`config.mk`:
```
export PLATFORM = asap7
export DESIGN_NAME = fwd_hazard_unit
export DESIGN_NICKNAME = d
export VERILOG_FILES = /design/src/rtl/fwd_hazard_unit.sv
export SDC_FILE = /design/constraint.sdc
export NUM_CORES = 1
export LEC_CHECK = 0
export BUFFER_PORTS_ARGS = -buffer_cell BUFx2_ASAP7_75t_R
export CORE_MARGIN = 0.75
export CORE_UTILIZATION = 50
export CORNER = BC
export CTS_BUF_LIST = BUFx8_ASAP7_75t_R
export CTS_CLUSTER_DIAMETER = 8
export DETAILED_ROUTE_END_ITERATION = 16
export PLACE_DENSITY = 0.9
export SYNTH_ARGS = -nofsm -noshare
export SYNTH_HDL_FRONTEND = slang
export SYNTH_SLANG_ARGS = --single-unit
```
`constraint.sdc`:
```
# times in ps, capacitances in fF
create_clock -name clk -period 400 [get_ports clk]
set_input_delay 120 -clock clk [delete_from_list [all_inputs] [get_ports clk]]
set_output_delay 120 -clock clk [all_outputs]
set_load 5 [all_outputs]
```
`src/rtl/fwd_hazard_unit.sv`:
```
// fwd_hazard_unit
// Operand forwarding and load-use hazard detection for a 5-stage pipeline.
// Keeps its own shadow copy of the EX/MEM/WB destination tags, generates
// per-operand forwarding selects, muxes the EX operands, raises a one-cycle
// load-use stall (inserting a bubble into EX), and counts stall cycles with
// a saturating counter.
//
// Ports:
//   clk, rst          clock, asynchronous active-high reset
//   id_valid          valid instruction in ID
//   id_rs             NUM_SRC source register addresses, operand i at [i*REG_AW +: REG_AW]
//   id_rd             destination register of the ID instruction
//   id_reg_write      ID instruction writes the register file
//   id_mem_read       ID instruction is a load
//   ex_data           NUM_SRC operand values from the ID/EX register
//   mem_data          ALU result held in EX/MEM
//   wb_data           writeback value held in MEM/WB
//   flush             kill the ID instruction
//   ext_stall         global pipeline freeze; all state holds
//   operand           forwarded EX operands
//   fwd_sel           per-operand select: 00 ID/EX, 01 EX/MEM, 10 MEM/WB
//   load_use_stall    hold PC and IF/ID this cycle
//   stall_count       saturating count of load-use stall cycles

module fwd_hazard_unit #(
   parameter int DATA_W  = 32,
   parameter int NUM_SRC = 2,
   parameter int REG_AW  = 5,
   parameter int CNT_W   = 16
) (
   input  logic                        clk,
   input  logic                        rst,
   input  logic                        id_valid,
   input  logic [NUM_SRC*REG_AW-1:0]   id_rs,
   input  logic [REG_AW-1:0]           id_rd,
   input  logic                        id_reg_write,
   input  logic                        id_mem_read,
   input  logic [NUM_SRC*DATA_W-1:0]   ex_data,
   input  logic [DATA_W-1:0]           mem_data,
   input  logic [DATA_W-1:0]           wb_data,
   input  logic                        flush,
   input  logic                        ext_stall,
   output logic [NUM_SRC*DATA_W-1:0]   operand,
   output logic [NUM_SRC*2-1:0]        fwd_sel,
   output logic                        load_use_stall,
   output logic [CNT_W-1:0]            stall_count
);

   localparam logic [1:0] SEL_EX  = 2'b00;
   localparam logic [1:0] SEL_MEM = 2'b01;
   localparam logic [1:0] SEL_WB  = 2'b10;

   // Shadow pipeline state
   logic                       ex_valid;
   logic [NUM_SRC*REG_AW-1:0]  ex_rs;
   logic [REG_AW-1:0]          ex_rd;
   logic                       ex_reg_write;
   logic                       ex_mem_read;

   logic                       mem_valid;
   logic [REG_AW-1:0]          mem_rd;
   logic                       mem_reg_write;
   logic                       mem_mem_read;

   logic                       wb_valid;
   logic [REG_AW-1:0]          wb_rd;
   logic                       wb_reg_write;

   logic                       mem_fwd_ok;
   logic                       wb_fwd_ok;
   logic                       hazard;
   logic                       rs_match;
   logic                       ex_bubble;

   // A load result is not yet available in EX/MEM, so MEM never forwards a load.
   assign mem_fwd_ok = mem_valid & mem_reg_write & (mem_rd != '0) & ~mem_mem_read;
   assign wb_fwd_ok  = wb_valid & wb_reg_write & (wb_rd != '0);

   always_comb begin
      logic [REG_AW-1:0] rs_i;
      logic [1:0]        sel;
      fwd_sel = '0;
      operand = '0;
      rs_i    = '0;
      sel     = SEL_EX;
      for (int i = 0; i < NUM_SRC; i++) begin
         rs_i = ex_rs[i*REG_AW +: REG_AW];
         sel  = SEL_EX;
         if (ex_valid) begin
            if (mem_fwd_ok && (mem_rd == rs_i))
               sel = SEL_MEM;
            else if (wb_fwd_ok && (wb_rd == rs_i))
               sel = SEL_WB;
         end
         fwd_sel[i*2 +: 2] = sel;
         case (sel)
            SEL_EX:  operand[i*DATA_W +: DATA_W] = ex_data[i*DATA_W +: DATA_W];
            SEL_MEM: operand[i*DATA_W +: DATA_W] = mem_data;
            SEL_WB:  operand[i*DATA_W +: DATA_W] = wb_data;
            default: operand[i*DATA_W +: DATA_W] = '0;
         endcase
      end
   end

   always_comb begin
      rs_match = 1'b0;
      for (int i = 0; i < NUM_SRC; i++) begin
         if (id_rs[i*REG_AW +: REG_AW] == ex_rd)
            rs_match = 1'b1;
      end
   end

   assign hazard         = id_valid & ex_valid & ex_mem_read & ex_reg_write &
                           (ex_rd != '0) & rs_match;
   assign load_use_stall = hazard & ~flush;
   assign ex_bubble      = flush | load_use_stall;

   always_ff @(posedge clk or posedge rst) begin
      if (rst) begin
         ex_valid      <= 1'b0;
         ex_rs         <= '0;
         ex_rd         <= '0;
         ex_reg_write  <= 1'b0;
         ex_mem_read   <= 1'b0;
         mem_valid     <= 1'b0;
         mem_rd        <= '0;
         mem_reg_write <= 1'b0;
         mem_mem_read  <= 1'b0;
         wb_valid      <= 1'b0;
         wb_rd         <= '0;
         wb_reg_write  <= 1'b0;
         stall_count   <= '0;
      end else if (!ext_stall) begin
         ex_valid      <= id_valid & ~ex_bubble;
         ex_rs         <= id_rs;
         ex_rd         <= id_rd;
         ex_reg_write  <= id_reg_write;
         ex_mem_read   <= id_mem_read;
         mem_valid     <= ex_valid;
         mem_rd        <= ex_rd;
         mem_reg_write <= ex_reg_write;
         mem_mem_read  <= ex_mem_read;
         wb_valid      <= mem_valid;
         wb_rd         <= mem_rd;
         wb_reg_write  <= mem_reg_write;
         if (load_use_stall && (stall_count != '1))
            stall_count <= stall_count + CNT_W'(1);
      end
   end

endmodule

```
==> impl_metrics.csv, run 1 <==
group,metric,value,unit
placed_design,io_buffers,234,
clock_tree,clk_latency,38,ps
global_route,grt-ovfl-total,0,
sta,min_period,400,ps
setup_path,worstSetupStartpointType,"flop",
yosys,ys_ff_latch,49,
global_route,grtUsageTotal,0.125,
cells_and_area,fin_util,0.690,
clock_tree,clock_path_buffers,2,
detailed_routing,dr.pass1.iters,4,
sta,finalSetupViolCount,1,
sta,maxSlewHeadroom,0.621,
clock_tree,postCtsHoldBufs,0,
cells_and_area,num_antenna_cells,0,
yosys,yosys.cell_count.top_type,"INVx1",
yosys,postSynthCellCount,492,
detailed_routing,finalWirelength,1840,um
clock_tree,htree_levels,2,
clock_tree,cts_tree,"done",
detailed_routing,ant_nets,0,
sta,rsz0062_at_grt,"yes",
detailed_routing,drt_iter0_drc,214,
detailed_routing,viasPerCell,7.28,
cells_and_area,nets,912,
global_route,grt_pass1_vias,5696,
sta,finalCritPeriodShare,1.00,
global_route,grt_max_degree,50,
yosys,async_flop_share,1.00,
setup_path,path_class,"reg2out",
setup_path,cp_max_fo,32,
yosys,synth_common_cells,"INVx1 (67), DFFASRHQNx1 (49), AND3x1 (40), OR3x1 (40), NAND3x1 (33)",
placed_design,gp_congestion,0.598,
sta,setup_slack,-0.156,ps
outcome,status,"finished, violations left",
sta,skew,2.35,ps
cells_and_area,area_delta_synth_final,37.2,%
yosys,synth.area.top_cells,"DFFASRHQNx1 (29%), NAND3x1 (8.1%), AO221x2 (7.4%)",
setup_path,arrival,280,ps
die,die-area,167,um2
clock_tree,root_buffer,"BUFx8",
die,start_util,0.503,
yosys,yosysTopAreaCell,"DFFASRHQNx1",
clock_tree,cts_made_buffers,5,
hold_path,hold_class,"reg2reg",
die,die_h,12.9,um
yosys,syn_avg_cell_area,0.132,um2
yosys,synth.distinct_cells,33,
power,cellLeakagePower,54.9,nW
placed_design,dp_hpwl,1390,um
detailed_routing,vias,6167,
yosys,ys_seq_area_frac,0.286,
cells_and_area,fill_cells,589,
die,rows,42,
die,die-width,12.9,um
die,io_pins,235,
sta,max_freq,2500,MHz
yosys,ys.flop_type,"DFFASRHQNx1",
setup_path,critPathRequiredTime,280,ps
sta,report.final.slew_viol_count,0,
power,powerDensity,6020,nW/um2
sta,final.setup.tns,-0.156,ps
sta,hold_violations,0,
die,design.core.area,129,um2
detailed_routing,drc,0,
clock_tree,clkTransAtPathRegs,14,ps
run,maxCapViolCount,0,
yosys,yosysWarnings,1,
detailed_routing,wl_per_cell,2.17,um
cells_and_area,layout-drive-gt1-share,0.528,
yosys,synthesis.area,65.0,um2
power,worst_ir_drop_vdd,0.00237,V
placed_design,post-place-ws,26.9,ps
setup_path,end_kind,"output port",
sta,worst_slew_pin_slew,121,ps
global_route,grt_pass1_wl,2730,um
clock_tree,clock-sinks,49,
outcome,violations,"setup timing",
yosys,yosysTopAreaCellShare,0.286,
==> metrics by stage <==
stage,total power (W),instances,instance area [um2],hold slack [ps]
2_1_floorplan,0.000333,540,67.1,39.1
3_3_place_gp,0.000392,829,84.4,40.3
3_5_place_dp,0.000395,829,84.4,41.9
4_1_cts,0.000522,845,86.3,42.2
5_1_grt,0.000550,847,89.2,43.0
6_report,0.000537,847,89.2,42.1
==> cells in the final DEF (no fill, tap or decap), drive strengths merged, types with 3 or more instances in the layout <==
cell type and instances:
BUF 260, INV 70, DFFASRHQN 49, TIEHI 49, AND3 41, OR3 40
XNOR2 40, NAND3 33, OA211 32, AO221 32, NAND2 21, OA21 18
AND2 16, AOI21 10, AO21 9, AND4 8, NOR2 7, AND5 7
OR4 6, XOR2 4, OR5 4, OR2 3
==> metal layers <==
layer / GRT usage / wire, um / up-vias
M7: 0 / 0 / -
M4: 0.0380 / 265 / 115
M6: 0 / 0 / 0
M5: 0.0377 / 101 / 0
M3: 0.264 / 897 / 658
M2: 0.267 / 577 / 3176
M1: - / - / 2218
==> logic make-up after synthesis <==
logic type                Yosys count  synth area share
and+or+nand+nor                   188             0.304
buffers and inverters             107            0.0996
AOI/OAI and AO/OA                 103             0.199
DFF                                49             0.286
xor gates and xnor gates           44             0.111
other                               1          0.000673
==> worst max-delay path, cell delays in order (launching register included) <==
cell and delay [ps]:
DFFASRHQNx1 50, BUFx3 22, XOR2x2 20, OR3x1 20, OR5x2 42, BUFx12f 19
AND3x1 16, AO221x2 27, BUFx6f 15
==> where the power goes <==
group / total, W / leakage (nW) / switching, W / internal (W)
clock network: 0.000124 / 0.908 / 0.0000634 / 0.0000605
logic: 0.000228 / 48.0 / 0.000103 / 0.000125
registers: 0.000185 / 5.95 / 0.0000180 / 0.000167
==> final timing paths <==
path	from	endpoint	slack, ps	cells after the start
hold reg to reg	stall_count[10]$_DFFE_PP0P_	stall_count[10]$_DFFE_PP0P_	42	1
setup reg to reg	ex_valid$_DFFE_PP0N_	stall_count[13]$_DFFE_PP0P_	112	6
setup / recovery	mem_rd[3]$_DFFE_PP0N_	operand[37]	-0.2	8
hold / removal	stall_count[10]$_DFFE_PP0P_	stall_count[10]$_DFFE_PP0P_	42	1
min in group asynchronous	rst	ex_rs[9]$_DFFE_PP0N_	111	3
max in group asynchronous	rst	wb_rd[1]$_DFFE_PP0N_	258	3
==> timing repair <==
item	CTS	global route
resized for setup	1	108
setup endpoints to repair	56	64
gates cloned	0	2
setup buffers	8	0
pin swaps	0	23
==> state kept, by name, summed over array words and instances, names as in the netlist, 5 cells and up <==
| register | flops |
|---|---|
| stall_count | 16 |
| ex_rs | 10 |
| ex_rd | 5 |
| mem_rd | 5 |
| wb_rd | 5 |
==> layout make-up <==
class / count / area [um2] / area share
clock buffers: 5 / 0.875 / 0.00981
clock inverters: 3 / 0.219 / 0.00245
inverters: 67 / 2.93 / 0.0328
multi-input cells: 335 / 40.3 / 0.452
flip-flops and latches: 49 / 18.6 / 0.208
well taps: 84 / 2.45 / 0.0275
tie cells: 49 / 2.14 / 0.0240
repair buffers: 255 / 21.7 / 0.244
Power figures use the tool's default switching activity.
==> run 2, diff against run 1 <==
--- a/config.mk
+++ b/config.mk
@@ -7,12 +7,12 @@
 export LEC_CHECK = 0
 export BUFFER_PORTS_ARGS = -buffer_cell BUFx2_ASAP7_75t_R
 export CORE_MARGIN = 0.75
-export CORE_UTILIZATION = 50
+export CORE_UTILIZATION = 27
 export CORNER = BC
 export CTS_BUF_LIST = BUFx8_ASAP7_75t_R
 export CTS_CLUSTER_DIAMETER = 8
 export DETAILED_ROUTE_END_ITERATION = 16
-export PLACE_DENSITY = 0.9
+export PLACE_DENSITY = 0.58
 export SYNTH_ARGS = -nofsm -noshare
 export SYNTH_HDL_FRONTEND = slang
 export SYNTH_SLANG_ARGS = --single-unit
==> run 2 against run 1 <==
The flow now finishes without violations. Sequential share of layout area fell by 1.0 points. Non-clock buffer count is 26 higher. Utilization fell by 30 points. Flip-flop and latch count stayed put. Highest routed layer unchanged. Sequential power about the same. Clock skew decreased by 0.076 ps. Count of clock-buffer cells in the layout unchanged. Via count decreased by 2.5%. Routed wire length increased by 5.5%.
==> impl_metrics.csv, run 2 (synthesis results as in run 1) <==
group,metric,value,unit
run,maxCapViolCount,0,
placed_design,dpl_cell_area,85.7,um2
clock_tree,cts_tree,"done",
detailed_routing,viasPerCell,6.66,
detailed_routing,ant_nets,0,
cells_and_area,top_register,"stall_count",
sta,skew,2.27,ps
sta,max_freq,2520,MHz
cells_and_area,area_delta_synth_final,44.3,%
sta,hold_violations,0,
detailed_routing,wl_m3,877,um
die,io_pins,235,
placed_design,gp_congestion,0.537,
clock_tree,clkTransAtPathRegs,14,ps
hold_path,hold_class,"reg2reg",
die,die-width,17.0,um
clock_tree,clock-sinks,49,
placed_design,dp_hpwl,1440,um
cells_and_area,fin_util,0.393,
power,powerDensity,5820,nW/um2
setup_path,cp_max_fo,32,
power,cellLeakagePower,60.4,nW
clock_tree,htree_levels,2,
sta,finalSetupViolCount,0,
clock_tree,root_buffer,"BUFx8",
clock_tree,cts_made_buffers,5,
detailed_routing,dr_wl_m4,253,um
cells_and_area,final_area,93.8,um2
setup_path,path_class,"reg2out",
placed_design,post-place-ws,20.2,ps
placed_design,io_buffers,234,
sta,min_period,397,ps
detailed_routing,drt_iter0_drc,135,
detailed_routing,wl_per_cell,2.15,um
global_route,grt_pass1_vias,5530,
die,die-area,290,um2
clock_tree,clock_path_buffers,2,
detailed_routing,vias,6015,
setup_path,arrival,277,ps
detailed_routing,dr.pass1.iters,4,
setup_path,worstSetupStartpointType,"flop",
setup_path,critPathRequiredTime,280,ps
cells_and_area,num_antenna_cells,0,
clock_tree,clk_latency,38,ps
die,rows,57,
detailed_routing,finalWirelength,1940,um
global_route,grtUsageTotal,0.0741,
sta,worst_slew_pin_slew,131,ps
cells_and_area,layout_commonest_cell,"BUFx2",
die,design.core.area,239,um2
sta,rsz0062_at_grt,"yes",
cells_and_area,fill_cells,1152,
cells_and_area,nets,938,
cells_and_area,layout-drive-gt1-share,0.548,
cells_and_area,reg_top3,"stall_count: 16 flops, ex_rs: 10 flops",
sta,report.final.slew_viol_count,0,
die,die_h,17.0,um
setup_path,end_kind,"output port",
cells_and_area,largest_register_ffs,16,
global_route,grt_pass1_wl,2770,um
global_route,grt-ovfl-total,0,
cells_and_area,final_cell_mix,"BUFx2 (186), INVx1 (68), DFFASRHQNx1 (49), TIEHIx1 (49), BUFx3 (44)",
sta,setup_slack,2.58,ps
sta,finalCritPeriodShare,0.994,
power,worst_ir_drop_vdd,0.00208,V
outcome,status,"completed",
detailed_routing,drc,0,
detailed_routing,wl_m2,715,um
global_route,grt_max_degree,53,
die,start_util,0.273,
sta,maxSlewHeadroom,0.592,
[run 2: cell count changes in the layout (fill, tap and decap cells not counted), sizes merged]
cell / before / now
BUF: 260 / 286
[run 2: repair_timing]
item,4_1_cts,5_1_grt
hold buffers,0,0
setup endpoints to repair,64,55
gates cloned,0,3
setup buffers,11,18
pin swaps,1,36
endpoints found under the hold margin,0,0
gates resized for setup,6,135
[run 2: power breakdown]
group	internal, W	switching, W	leakage (nW)
sequential	0.000167	0.0000169	5.95
clock	0.0000608	0.0000649	0.908
combinational	0.000132	0.000105	53.6
[run 2: final timing paths]
check                                       from                    endpoint  cells past startpoint  slack, ps
setup / recovery           mem_rd[2]$_DFFE_PP0N_                  operand[3]                      8          3
hold / removal             mem_valid$_DFFE_PP0N_        wb_valid$_DFFE_PP0N_                      1         41
setup reg to reg            ex_valid$_DFFE_PP0N_  stall_count[2]$_DFFE_PP0P_                      7        146
hold reg to reg            mem_valid$_DFFE_PP0N_        wb_valid$_DFFE_PP0N_                      1         41
max in group asynchronous                    rst        ex_rd[1]$_DFFE_PP0N_                      3        256
min in group asynchronous                    rst  stall_count[8]$_DFFE_PP0P_                      3        110
[run 2: area by class of cell]
| class | count | area (um2) | share of cell area |
|---|---|---|---|
| Multi-Input combinational cell | 335 | 40.7 | 0.433 |
| Timing Repair Buffer | 281 | 25.1 | 0.267 |
| Sequential cell | 49 | 18.6 | 0.198 |
| Tap cell | 114 | 3.32 | 0.0354 |
| Inverter | 67 | 2.93 | 0.0312 |
| Tie cell | 49 | 2.14 | 0.0228 |
| Clock buffer | 5 | 0.875 | 0.00932 |
| Clock inverter | 3 | 0.219 | 0.00233 |
[run 2: worst max-delay path: stages (launching register included)]
cell and delay [ps]:
DFFASRHQNx1 52, BUFx3 19, XNOR2x2 22, AND5x2 26
NAND2x2 18, AO21x1 22, BUFx10 19, OA211x2 31
BUFx4f 16
[run 2: per-layer routing]
layer | up-vias | track usage | part of all wire
M1 | 2269 | - | -
M2 | 3183 | 0.170 | 0.37
M3 | 470 | 0.149 | 0.45
M4 | 93 | 0.0217 | 0.13
M5 | 0 | 0.0221 | 0.049
M6 | 0 | 0 | 0
M7 | - | 0 | 0
[run 2: stage by stage]
step	hold WS (ps)	instances	setup TNS, ps	total power [W]
final	40.9	903	0	0.000546
after global routing	43.1	903	-61.3	0.000565
after CTS	40.8	882	0	0.000529
after detailed placement	41.1	863	0	0.000397
after global placement	41.2	863	0	0.000396
after floorplan	39.1	540	0	0.000333
==> run 3, diff against run 2 <==
--- a/config.mk
+++ b/config.mk
@@ -6,13 +6,14 @@
 export NUM_CORES = 1
 export LEC_CHECK = 0
 export BUFFER_PORTS_ARGS = -buffer_cell BUFx2_ASAP7_75t_R
+export CORE_ASPECT_RATIO = 0.8
 export CORE_MARGIN = 0.75
-export CORE_UTILIZATION = 27
+export CORE_UTILIZATION = 50
 export CORNER = BC
 export CTS_BUF_LIST = BUFx8_ASAP7_75t_R
 export CTS_CLUSTER_DIAMETER = 8
 export DETAILED_ROUTE_END_ITERATION = 16
-export PLACE_DENSITY = 0.58
+export PLACE_DENSITY = 0.9
 export SYNTH_ARGS = -nofsm -noshare
 export SYNTH_HDL_FRONTEND = slang
 export SYNTH_SLANG_ARGS = --single-unit
==> run 3 against run 2 <==
The run now ends with setup timing unresolved. Largest power group unchanged. Routed wire length is 3.0% lower. Clock skew is 0.48 ps higher. Largest cell class unchanged. Critical path type unchanged. Highest routed layer is now M7. Power is 0.32% higher. Global-route usage is 5.5 points higher. Utilization is 31 points higher.
==> impl_metrics.csv, run 3 (synthesis results as in run 1) <==
group,metric,value,unit
cells_and_area,nets,922,
die,rows,37,
setup_path,end_kind,"output port",
sta,setup_slack,-4.59,ps
hold_path,hold_depth,1,
detailed_routing,finalWirelength,1880,um
detailed_routing,drt_iter0_drc,294,
cells_and_area,final_cells,847,
hold_path,worstHoldStart,"stall_count[6]$_DFFE_PP0P_",
die,die_h,11.7,um
placed_design,dp_hpwl,1420,um
cells_and_area,layout_commonest_cell,"BUFx2",
global_route,grt-ovfl-total,0,
detailed_routing,viasPerCell,7.42,
detailed_routing,drc,0,
hold_path,min_to,"stall_count[6]$_DFFE_PP0P_",
setup_path,reg2reg_slack,131,ps
sta,hold_violations,0,
cells_and_area,largest_register_ffs,16,
setup_path,arrival,285,ps
run,maxCapViolCount,0,
global_route,grt_pass1_wl,2840,um
power,powerDensity,6130,nW/um2
clock_tree,htree_levels,2,
cells_and_area,area_delta_synth_final,37.5,%
clock_tree,clock_path_buffers,2,
setup_path,worstSetupStartpointType,"flop",
clock_tree,clk_latency,38,ps
die,io_pins,235,
sta,maxSlewHeadroom,0.623,
sta,rsz0062_at_grt,"yes",
clock_tree,clock-sinks,49,
sta,skew,2.75,ps
cells_and_area,num_antenna_cells,0,
detailed_routing,dr.pass1.iters,4,
cells_and_area,fill_cells,558,
outcome,violations,"setup timing",
setup_path,reg2regPathDepth,6,
sta,final.setup.tns,-26.4,ps
cells_and_area,fin_util,0.702,
clock_tree,cts_tree,"done",
sta,worst_slew_pin_slew,121,ps
outcome,status,"finished, violations left",
power,cellLeakagePower,55.1,nW
die,die-width,14.3,um
cells_and_area,reg_top3,"stall_count: 16 flops, ex_rs: 10 flops",
placed_design,io_buffers,234,
cells_and_area,top_register,"stall_count",
die,design.core.area,127,um2
global_route,grt_pass1_vias,5855,
sta,max_freq,2470,MHz
global_route,grtUsageTotal,0.129,
cells_and_area,final_cell_mix,"BUFx2 (193), INVx1 (67), DFFASRHQNx1 (49), TIEHIx1 (49), BUFx3 (48)",
sta,finalSetupViolCount,11,
setup_path,reg2reg_to,"stall_count[10]$_DFFE_PP0P_",
power,worst_ir_drop_vdd,0.00237,V
hold_path,hold_class,"reg2reg",
setup_path,cp_max_fo,44,
power,power,0.000548,W
detailed_routing,ant_nets,0,
sta,finalCritPeriodShare,1.01,
die,start_util,0.511,
detailed_routing,vias,6285,
cells_and_area,layout-drive-gt1-share,0.537,
sta,hold_ws,41.4,ps
placed_design,post-place-cells,821,
placed_design,gp_congestion,0.691,
sta,report.final.slew_viol_count,0,
setup_path,critPathRequiredTime,280,ps
detailed_routing,wl_per_cell,2.22,um
global_route,grt_max_degree,50,
setup_path,path_class,"reg2out",
clock_tree,clkTransAtPathRegs,15,ps
clock_tree,cts_made_buffers,5,
setup_path,worstReg2RegStart,"ex_valid$_DFFE_PP0N_",
sta,min_period,405,ps
clock_tree,root_buffer,"BUFx8",
die,die-area,167,um2
run 3: cell count changes in the layout (fill, tap and decap cells not counted), moves of 2 or more:
cell / previous run / this run
BUFx6f: 38 / 17
INVx4: 0 / 2
BUFx12f: 3 / 1
NAND3x2: 2 / 0
BUFx4f: 7 / 4
BUFx2: 186 / 193
BUFx3: 44 / 48
NAND3x1: 31 / 33
run 3: area by class of cell:
type                       count  area, um2  area share
tap                           74       2.16      0.0241
tie                           49       2.14      0.0240
clock buffer                   5      0.875     0.00978
multi-input combinational    335       40.3       0.451
timing repair buffer         265       21.9       0.245
sequential                    49       18.6       0.208
clock inverter                 3      0.525     0.00587
inverter                      67       2.93      0.0328
run 3: critical path: stages, from the launching register on:
cell	delay, ps
DFFASRHQNx1	51
BUFx3	19
XNOR2x1	18
AND5x2	34
NAND2x2	11
BUFx16f	20
OR3x1	27
OA211x2	27
BUFx3	18
run 3: power breakdown:
group          internal (W)  leakage (nW)  switching [W]  total (W)
logic              0.000125          48.1       0.000105   0.000231
clock network     0.0000631          1.01      0.0000695   0.000133
registers          0.000167          5.95      0.0000181   0.000185
total              0.000355          55.1       0.000193   0.000548
run 3: worst max path at each step:
stage                          startpoint     endpoint  slack (ps)  cells after the start
floorplan           mem_rd[2]$_DFFE_PP0N_  operand[33]          59                      6
global placement    mem_rd[3]$_DFFE_PP0N_  operand[40]          33                      7
finish              mem_rd[3]$_DFFE_PP0N_   operand[3]          -5                      8
detailed placement  mem_rd[3]$_DFFE_PP0N_  operand[39]          29                      7
CTS                 mem_rd[1]$_DFFE_PP0N_  operand[18]         0.6                      8
global route        mem_rd[3]$_DFFE_PP0N_  operand[10]          -7                      8
run 3: repair_timing:
action,CTS,global route
setup buffers,9,7
gates resized for setup,4,81
hold buffers,0,0
cloned,0,2
setup endpoints to repair,64,56
pin swaps,0,14
run 3: layer usage:
layer	routed length, um	GRT usage
M7	6	0
M3	896	0.262
M6	0	0
M5	109	0.0464
M4	273	0.0358
M2	597	0.288
run 3: metrics by stage:
| stage | setup WS, ps | cell area (um2) |
|---|---|---|
| after floorplan | 59.2 | 67.1 |
| after global placement | 32.6 | 84.3 |
| after detailed placement | 29.2 | 84.3 |
| after CTS | 0.625 | 86.7 |
| after global routing | -7.49 | 89.4 |
| final | -4.59 | 89.4 |
